===== src/rtl/mult_seq_param_if.sv =====
// Operand/result bundle for the sequential multiplier: requester drives start and
// operands, the multiplier answers with busy, a one-cycle done pulse and the product.
interface mult_seq_param_if #(
  parameter int WIDTH = 8
);
  logic               start;
  logic               signed_mode;
  logic [WIDTH-1:0]   a;
  logic [WIDTH-1:0]   b;
  logic               busy;
  logic               done;
  logic [2*WIDTH-1:0] product;

  // start is honoured only on an edge where busy is low; done is high for exactly
  // one cycle and product is valid from that cycle until the next done.
  modport master (
    output start, signed_mode, a, b,
    input  busy, done, product
  );

  modport slave (
    input  start, signed_mode, a, b,
    output busy, done, product
  );
endinterface


===== src/rtl/mult_seq_param.sv =====
// Shift-add multiplier retiring one multiplier bit per clock; signed mode works on
// magnitudes and negates the accumulated result when the operand signs differ.
module mult_seq_param #(
  parameter int WIDTH = 8
) (
  input  logic                clk,
  input  logic                rst_n,
  mult_seq_param_if.slave     bus,
  output logic [1:0]          o_state
);
  localparam int PW = 2 * WIDTH;
  localparam int CW = $clog2(WIDTH + 1);

  typedef enum logic [1:0] {
    S_IDLE   = 2'd0,
    S_RUN    = 2'd1,
    S_FINISH = 2'd2
  } state_t;

  state_t           r_state;
  state_t           w_next;
  logic [PW-1:0]    r_acc;
  logic [PW-1:0]    r_mcand;
  logic [PW-1:0]    r_product;
  logic [WIDTH-1:0] r_mplier;
  logic [CW-1:0]    r_cnt;
  logic             r_neg;
  logic             r_done;
  logic [WIDTH-1:0] w_mag_a;
  logic [WIDTH-1:0] w_mag_b;

  // -2^(WIDTH-1) negates to itself, which read unsigned is exactly its magnitude.
  assign w_mag_a = (bus.signed_mode && bus.a[WIDTH-1]) ? -bus.a : bus.a;
  assign w_mag_b = (bus.signed_mode && bus.b[WIDTH-1]) ? -bus.b : bus.b;

  always_comb begin
    w_next = r_state;
    case (r_state)
      S_IDLE:   if (bus.start) w_next = S_RUN;
      S_RUN:    if (r_cnt == CW'(1)) w_next = S_FINISH;
      S_FINISH: w_next = S_IDLE;
      default:  w_next = S_IDLE;
    endcase
  end

  always_ff @(posedge clk or negedge rst_n) begin
    if (!rst_n) begin
      r_state   <= S_IDLE;
      r_acc     <= '0;
      r_mcand   <= '0;
      r_mplier  <= '0;
      r_cnt     <= '0;
      r_neg     <= 1'b0;
      r_done    <= 1'b0;
      r_product <= '0;
    end else begin
      r_state <= w_next;
      r_done  <= 1'b0;
      case (r_state)
        S_IDLE: begin
          if (bus.start) begin
            r_mcand  <= {{WIDTH{1'b0}}, w_mag_a};
            r_mplier <= w_mag_b;
            r_neg    <= bus.signed_mode & (bus.a[WIDTH-1] ^ bus.b[WIDTH-1]);
            r_acc    <= '0;
            r_cnt    <= CW'(WIDTH);
          end
        end
        S_RUN: begin
          if (r_mplier[0]) r_acc <= r_acc + r_mcand;
          r_mcand  <= r_mcand << 1;
          r_mplier <= r_mplier >> 1;
          r_cnt    <= r_cnt - CW'(1);
        end
        S_FINISH: begin
          r_product <= r_neg ? -r_acc : r_acc;
          r_done    <= 1'b1;
        end
        default: ;
      endcase
    end
  end

  assign bus.busy    = (r_state != S_IDLE);
  assign bus.done    = r_done;
  assign bus.product = r_product;
  assign o_state     = r_state;
endmodule


===== src/flat_wrapper.sv =====
// flat-port wrapper written by rule: the top's interface ports become plain ports
module mult_seq_param_flat 
#(
  parameter int WIDTH = 8
)
  (clk, rst_n, o_state, bus_start, bus_signed_mode, bus_a, bus_b, bus_busy, bus_done, bus_product);
  mult_seq_param_if #(.WIDTH(WIDTH)) bus_i ();
  input  logic clk;
  input  logic rst_n;
  output logic [1:0] o_state;
  input wire logic [$bits(bus_i.start)-1:0] bus_start;
  input wire logic [$bits(bus_i.signed_mode)-1:0] bus_signed_mode;
  input wire logic [$bits(bus_i.a)-1:0] bus_a;
  input wire logic [$bits(bus_i.b)-1:0] bus_b;
  output wire logic [$bits(bus_i.busy)-1:0] bus_busy;
  output wire logic [$bits(bus_i.done)-1:0] bus_done;
  output wire logic [$bits(bus_i.product)-1:0] bus_product;
  assign bus_i.start = bus_start;
  assign bus_i.signed_mode = bus_signed_mode;
  assign bus_i.a = bus_a;
  assign bus_i.b = bus_b;
  assign bus_busy = bus_i.busy;
  assign bus_done = bus_i.done;
  assign bus_product = bus_i.product;
  mult_seq_param #(.WIDTH(WIDTH)) u_core (.clk(clk), .rst_n(rst_n), .bus(bus_i), .o_state(o_state));
endmodule

===== config.mk =====
export PLATFORM = ihp-sg13g2
export DESIGN_NAME = mult_seq_param_flat
export DESIGN_NICKNAME = d
export VERILOG_FILES = /design/src/rtl/mult_seq_param_if.sv /design/src/rtl/mult_seq_param.sv /design/src/flat_wrapper.sv
export SDC_FILE = /design/constraint.sdc
export NUM_CORES = 1
export LEC_CHECK = 0
export ABC_AREA = 0
export BUFFER_PORTS_ARGS = -buffer_cell sg13g2_buf_2
export CAP_MARGIN = 40
export CELL_PAD_IN_SITES_DETAIL_PLACEMENT = 1
export CELL_PAD_IN_SITES_GLOBAL_PLACEMENT = 1
export CORE_MARGIN = 20
export CORE_UTILIZATION = 28
export CTS_CLUSTER_SIZE = 4
export DETAILED_ROUTE_END_ITERATION = 8
export PLACE_DENSITY_LB_ADDON = 0.12
export SETUP_SLACK_MARGIN = 0.1
export SYNTH_ARGS = -nofsm -noshare
export SYNTH_HDL_FRONTEND = slang
export SYNTH_SLANG_ARGS = --single-unit
export TNS_END_PERCENT = 10

===== constraint.sdc =====
create_clock -name clk -period 2.4 [get_ports clk]
set_input_delay 0.24 -clock clk [delete_from_list [all_inputs] [get_ports clk]]
set_output_delay 0.24 -clock clk [all_outputs]
set_load 0.1 [all_outputs]

==> reports/qor.yml, run 1 <==
die_height_um: 200
antenna_left: 0
critPathRequiredTime_ps: 2560
fin_skew_ps: 4.23
cp.arrival_ps: 2170
path_cells: "nand3_1, a221oi_1, o21ai_1, o21ai_1, a221oi_1, o21ai_1, a221oi_1, buf_1, nor4_2, a221oi_1, a22oi_1"
groute.usage.overall_pct: 4.74
drive_gt1_share_pct: 11.7
n_tap_cell: 0
place_worst_setup_slack_ps: 301
ys_seq_area_share_pct: 43.6
root_buffer: "buf_8"
path_class: "reg -> reg"
wirelength_um: 13400
syn_inst: 475
worstSkewPairLatency_ps: 290
end_kind: "flip-flop"
total_power_mw: 5.68
synth-seq-cells: 64
die_area_um2: 40100
place_hpwl_um: 10600
violations: "fanout limit"
drc: 0
drv_fanout: 1
syn_to_final_growth_pct: 11.9
finalSetupTns_ps: 0
antenna_found_initial: 0
num_vias: 3196
avgViaCountPerCell: 6.05
initial_core_util_pct: 29.0
antenna_cells: 0
grt_max_degree: 17
setup_viol: 0
p_leak_nw: 1040
h-tree-depth: 4
cts_buffers: 17
rsz0062_at_grt: "no"
cp_top_family: "compound AO/OA/AOI/OAI gates"
fmax_mhz: 496
cpMostUsedCell: "a221oi_1"
post_dp_cell_area_um2: 7280
wl_per_cell_um: 25.4
drtPass1Iterations: 4
core_area_um2: 24800
path_buf_inv: 1
hp-class: "in -> async"
drt_iter0_markers: 98
final_cell_mix: "dfrbpq_1, o21ai_1, nand2_1"
start_kind: "flip-flop"
final_common_cell: "dfrbpq_1"
busiest_layer: "Metal2"
fin_nets: 550
netlist_area_um2: 7190
critPathLaunch: "u_core.r_acc[1]"
maxCapViolations: 0
rr_startpoint: "u_core.r_acc[1]"
p_per_area_nw_per_um2: 705
place.gp.congestion: 0.502
finish.instance_area_um2: 8050
cp_max_fo: 7
metal2_usage_pct: 11.0
cts.sinks: 64
die_w_um: 200
fin_util_pct: 32.5
slew_viol_final: 0
synth.avg_cell_area_um2: 15.1
worst_pin_slew_ps: 362
grt_first_pass_wirelength_um: 21500
relSlewSlack_pct: 85.6
r2r-end: "u_core.r_acc[15]"
use_metal3_pct: 8.25
cts_resized: 0
outcome: "finished with violations"
clk_pin_slew_worst_paths_ps: 30
peakVddDrop_mv: 4.79
syn_nets: 495
overflow: 0
crit_slowest_cell: "dfrbpq_1"
synth_cell_types: 32
final_hold_viol_count: 0
yosys_warnings: 1
cp_slowest_stage_delay_ps: 260
cts_tree: "done"
period_needed_ps: 2010
clock_path_buffers: 2
portBuffers: 39
fill_cells: 1814
grt.metal4_usage_pct: 0
r2r_slack_ps: 390
r2r_cells: 11
setup_ws_ps: 386
rows: 41
boundaryPins: 40
min_period_over_period_pct: 83.9
grt_pass1_vias: 3485
cts_hold_buf: 0
## cells by family (layout without fill, tap and decap cells)
logic type / after synthesis / after routing / synth area share (%)
flip-flops: 64 / 64 / 43.6
XOR/XNOR: 43 / 43 / 8.68
AO/OA/AOI/OAI: 133 / 133 / 18.9
AND/OR/NAND/NOR: 153 / 153 / 17.9
buffers and inverters: 80 / 133 / 10.4
multiplexers: 2 / 2 / 0.530
## report_power, final
group          internal [mW]  switching, mW  total [mW]
logic                  0.644           1.31        1.95
registers               2.08          0.282        2.36
clock network          0.995          0.366        1.36
total                   3.72           1.96        5.68
## stage by stage
stage	cells	hold slack, ps
after global routing	528	134
after CTS	525	135
after global placement	508	271
after floorplan	475	266
final	528	146
after detailed placement	508	278
## cell type report
cell class | instances | area (um2) | area share (%)
multi-input cells | 331 | 3310 | 41.2
flip-flops and latches | 64 | 3140 | 39.0
clock buffers | 17 | 749 | 9.31
repair buffers | 80 | 653 | 8.12
inverters | 36 | 196 | 2.44
## per-layer routing
metal | up-vias | wire length, um
Metal1 | 1752 | -
Metal2 | 1430 | 6900
Metal3 | 14 | 6460
Metal4 | 0 | 60
Metal5 | - | 0
## worst max-delay path by stage
stage                                  end  slack [ps]  cells after the start
final                     u_core.r_acc[15]         390                     11
after global placement    u_core.r_acc[15]         370                     11
after floorplan           u_core.r_acc[14]         460                     12
after CTS                 u_core.r_acc[15]         290                     11
after detailed placement  u_core.r_acc[15]         300                     11
after global routing      u_core.r_acc[15]         100                     11
## synth_stat cells, drive strengths merged
master	n	area [um2]
a21o	8	103
nand3	8	72.6
nand2	50	367
dfrbpq	64	3140
o21ai	58	526
nand2b	12	109
a221oi	12	174
mux2	2	38.1
nor4	4	54.4
a22oi	29	315
nor2	39	283
inv	36	196
nand3b	2	25.4
or3	7	88.9
xor2	18	261
and3	1	12.7
buf	44	550
and2	7	63.5
or4	1	14.5
xnor2	25	363
nor3	4	36.3
or2	10	90.7
nor2b	8	72.6
a21oi	26	241
## state kept, by name, indices dropped and copies added (netlist names)
name	count
u_core.r_acc	16
u_core.r_mplier	8
u_core.r_cnt	4
u_core.bus.product	16
u_core.o_state	2
u_core.r_mcand	16
u_core.bus.done	1
u_core.r_neg	1
## worst reg2reg max path, delay by kind of cell (launching register included)
kind | cells | stage delay [ps]
AO/OA/AOI/OAI | 8 | 1170
flip-flops | 1 | 260
buffers and inverters | 1 | 130
AND/OR/NAND/NOR | 2 | 310
## what timing repair did
action,in CTS,in global routing
endpoints found under the setup margin,0,3
setup buffers,0,3
hold endpoints to repair,0,0
(Power assumes the default switching activity.)
==> inputs of run 2 (changes only) <==
==> constraint.sdc (replaced) <==
create_clock -name clk -period 1.65 [get_ports clk]
set_input_delay 0.165 -clock clk [delete_from_list [all_inputs] [get_ports clk]]
set_output_delay 0.165 -clock clk [all_outputs]
set_load 0.1 [all_outputs]
==> run 2 against run 1 <==
  * The flow finishes with violations (fanout limit, setup timing)
  * Utilization rose by 1.1 points
  * Final area is 3.5% higher
  * Sequential power grew 43%
  * Clock power rose by 48%
  * Via count up 5.7%
  * Clock-buffer cell count did not move
  * Maximum frequency is 9.8% higher
  * Critical path depth did not move
  * Hold slack lost 69 ps
  * Critical path type unchanged
  * Critical endpoint unchanged
  * Highest routed layer unchanged
==> reports/qor.yml, run 2 (synthesis gave the netlist of run 1 again) <==
outcome: "finished with violations"
violations: "fanout limit, setup timing"
worst_pin_slew_ps: 376  # +14.2 ps
finalSetupTns_ps: -627  # -627 ps
peakVddDrop_mv: 23.0  # +380%
fmax_mhz: 545  # +9.8%
fin_nets: 586  # +6.5%
whs_ps: 76.7  # -68.9 ps
cts.sinks: 64  # unchanged
antenna_found_initial: 0  # unchanged
worstSkewPairLatency_ps: 300  # about the same
clock_path_buffers: 2  # unchanged
drv_fanout: 1  # unchanged
rsz0062_at_grt: "yes"
crit_slowest_cell: "o21ai_1"
rows: 41  # unchanged
start_kind: "flip-flop"
path_buf_inv: 1  # unchanged
portBuffers: 39  # unchanged
core_area_um2: 24800  # unchanged
final_cell_mix: "buf_1, dfrbpq_1, o21ai_1"
wirelength_um: 14500  # +7.9%
path_cells: "a21oi_2, a221oi_1, o21ai_1, o21ai_1, a221oi_1, o21ai_1, a221oi_1, buf_4, a21o_2, a22oi_1, a22oi_1"
place_hpwl_um: 11600  # +8.5%
critPathRequiredTime_ps: 1810  # -750 ps
setup_viol: 8  # +8
n_tap_cell: 0  # unchanged
cts_tree: "done"
drtPass1Iterations: 4  # unchanged
cts_setup_buffers: 0  # unchanged
multi_input_area_um2: 3310  # unchanged
die_w_um: 200  # unchanged
cp_max_fo: 4  # -3
fin_util_pct: 33.6  # +1.1 points
h-tree-depth: 4  # unchanged
antenna_cells: 0  # unchanged
r2r_slack_ps: -180  # -570 ps
cp_top_family: "compound AO/OA/AOI/OAI gates"
cts_hold_buf: 0  # unchanged
syn_to_final_growth_pct: 15.8
grt_pass1_vias: 3660  # +5.0%
die_area_um2: 40100  # unchanged
num_vias: 3377  # +5.7%
antenna_left: 0  # unchanged
groute.usage.overall_pct: 5.10  # +0.36 points
overflow: 0  # unchanged
boundaryPins: 40  # unchanged
cp_slowest_stage_delay_ps: 210  # -50 ps
maxCapViolations: 0  # unchanged
drt_iter0_markers: 144  # +47%
fill_cells: 1786  # -1.5%
end_kind: "flip-flop"
min_period_over_period_pct: 111  # +27 points
place.gp.congestion: 0.499  # -0.58%
period_needed_ps: 1830  # -181 ps
p_leak_nw: 1030  # -1.2%
regArea_um2: 3140  # +0.29%
path_class: "reg -> reg"
cts_buffers: 17  # unchanged
avgViaCountPerCell: 5.99  # -1.1%
slew_viol_final: 0  # unchanged
initial_core_util_pct: 29.0  # unchanged
final_common_cell: "buf_1"
setup_ws_ps: -184  # -569 ps
p_per_area_nw_per_um2: 1020  # +44%
fin_skew_ps: 7.31  # +3.08 ps
root_buffer: "buf_8"
hp-class: "in -> reg"
die_height_um: 200  # unchanged
wl_per_cell_um: 25.7  # +0.99%
drive_gt1_share_pct: 12.8  # +1.0 points
grt_max_degree: 17  # unchanged
cp.arrival_ps: 1990  # -180 ps
grt_first_pass_wirelength_um: 23100  # +7.6%
relSlewSlack_pct: 85.0  # -0.57 points
drc: 0  # unchanged
clk_pin_slew_worst_paths_ps: 30  # about the same
final_hold_viol_count: 0  # unchanged
## run 2: worst paths after layout
path | start | endpoint | cells past startpoint
hold / removal | bus_b[7] | u_core.r_mplier[7] | 3
hold reg to reg | u_core.bus.product[15] | u_core.bus.product[15] | 2
setup reg to reg | u_core.r_mcand[0] | u_core.r_acc[15] | 11
min in group asynchronous | rst_n | u_core.r_mplier[3] | 1
max in group asynchronous | rst_n | u_core.r_acc[14] | 3
setup / recovery | u_core.r_mcand[0] | u_core.r_acc[15] | 11
## run 2: layer usage
metal | global-route usage, % | wire [um] | up-vias
Metal3 | 8.97 | 6870 | 16
Metal2 | 11.7 | 7520 | 1541
Metal1 | - | - | 1820
Metal4 | 0 | 91 | 0
Metal5 | 0 | 0 | -
## run 2: worst min-delay path, stage by stage
cell and delay [ps]:
buf_2 90, nand3_1 40, nand2_1 40
## run 2: cell type report
type                            count  share of cell area (%)
Inverter                           36                    2.35
Clock buffer                       17                    8.99
Timing Repair Buffer              116                    11.1
Multi-Input combinational cell    331                    39.8
Sequential cell                    64                    37.7
## run 2: power by group
group          switching (mW)  internal, mW
logic                    2.04          1.05
clock network           0.563          1.45
registers               0.346          3.03
total                    2.95          5.53
## run 2: per-stage QoR
stage                     total power, mW  std cells  worst slack (ps)  cell area [um2]
after floorplan                      5.84        475              -285             7190
after global placement               6.47        547              -150             7570
after detailed placement             6.54        547              -196             7570
after CTS                            8.60        564              -195             8330
after global routing                 9.01        564              -430             8330
final                                8.48        564              -184             8330
## run 2: what timing repair did
| action | in CTS | in global routing |
|---|---|---|
| pin swaps | 4 | 0 |
| endpoints found under the setup margin | 12 | 14 |
| gates resized for setup | 4 | 1 |
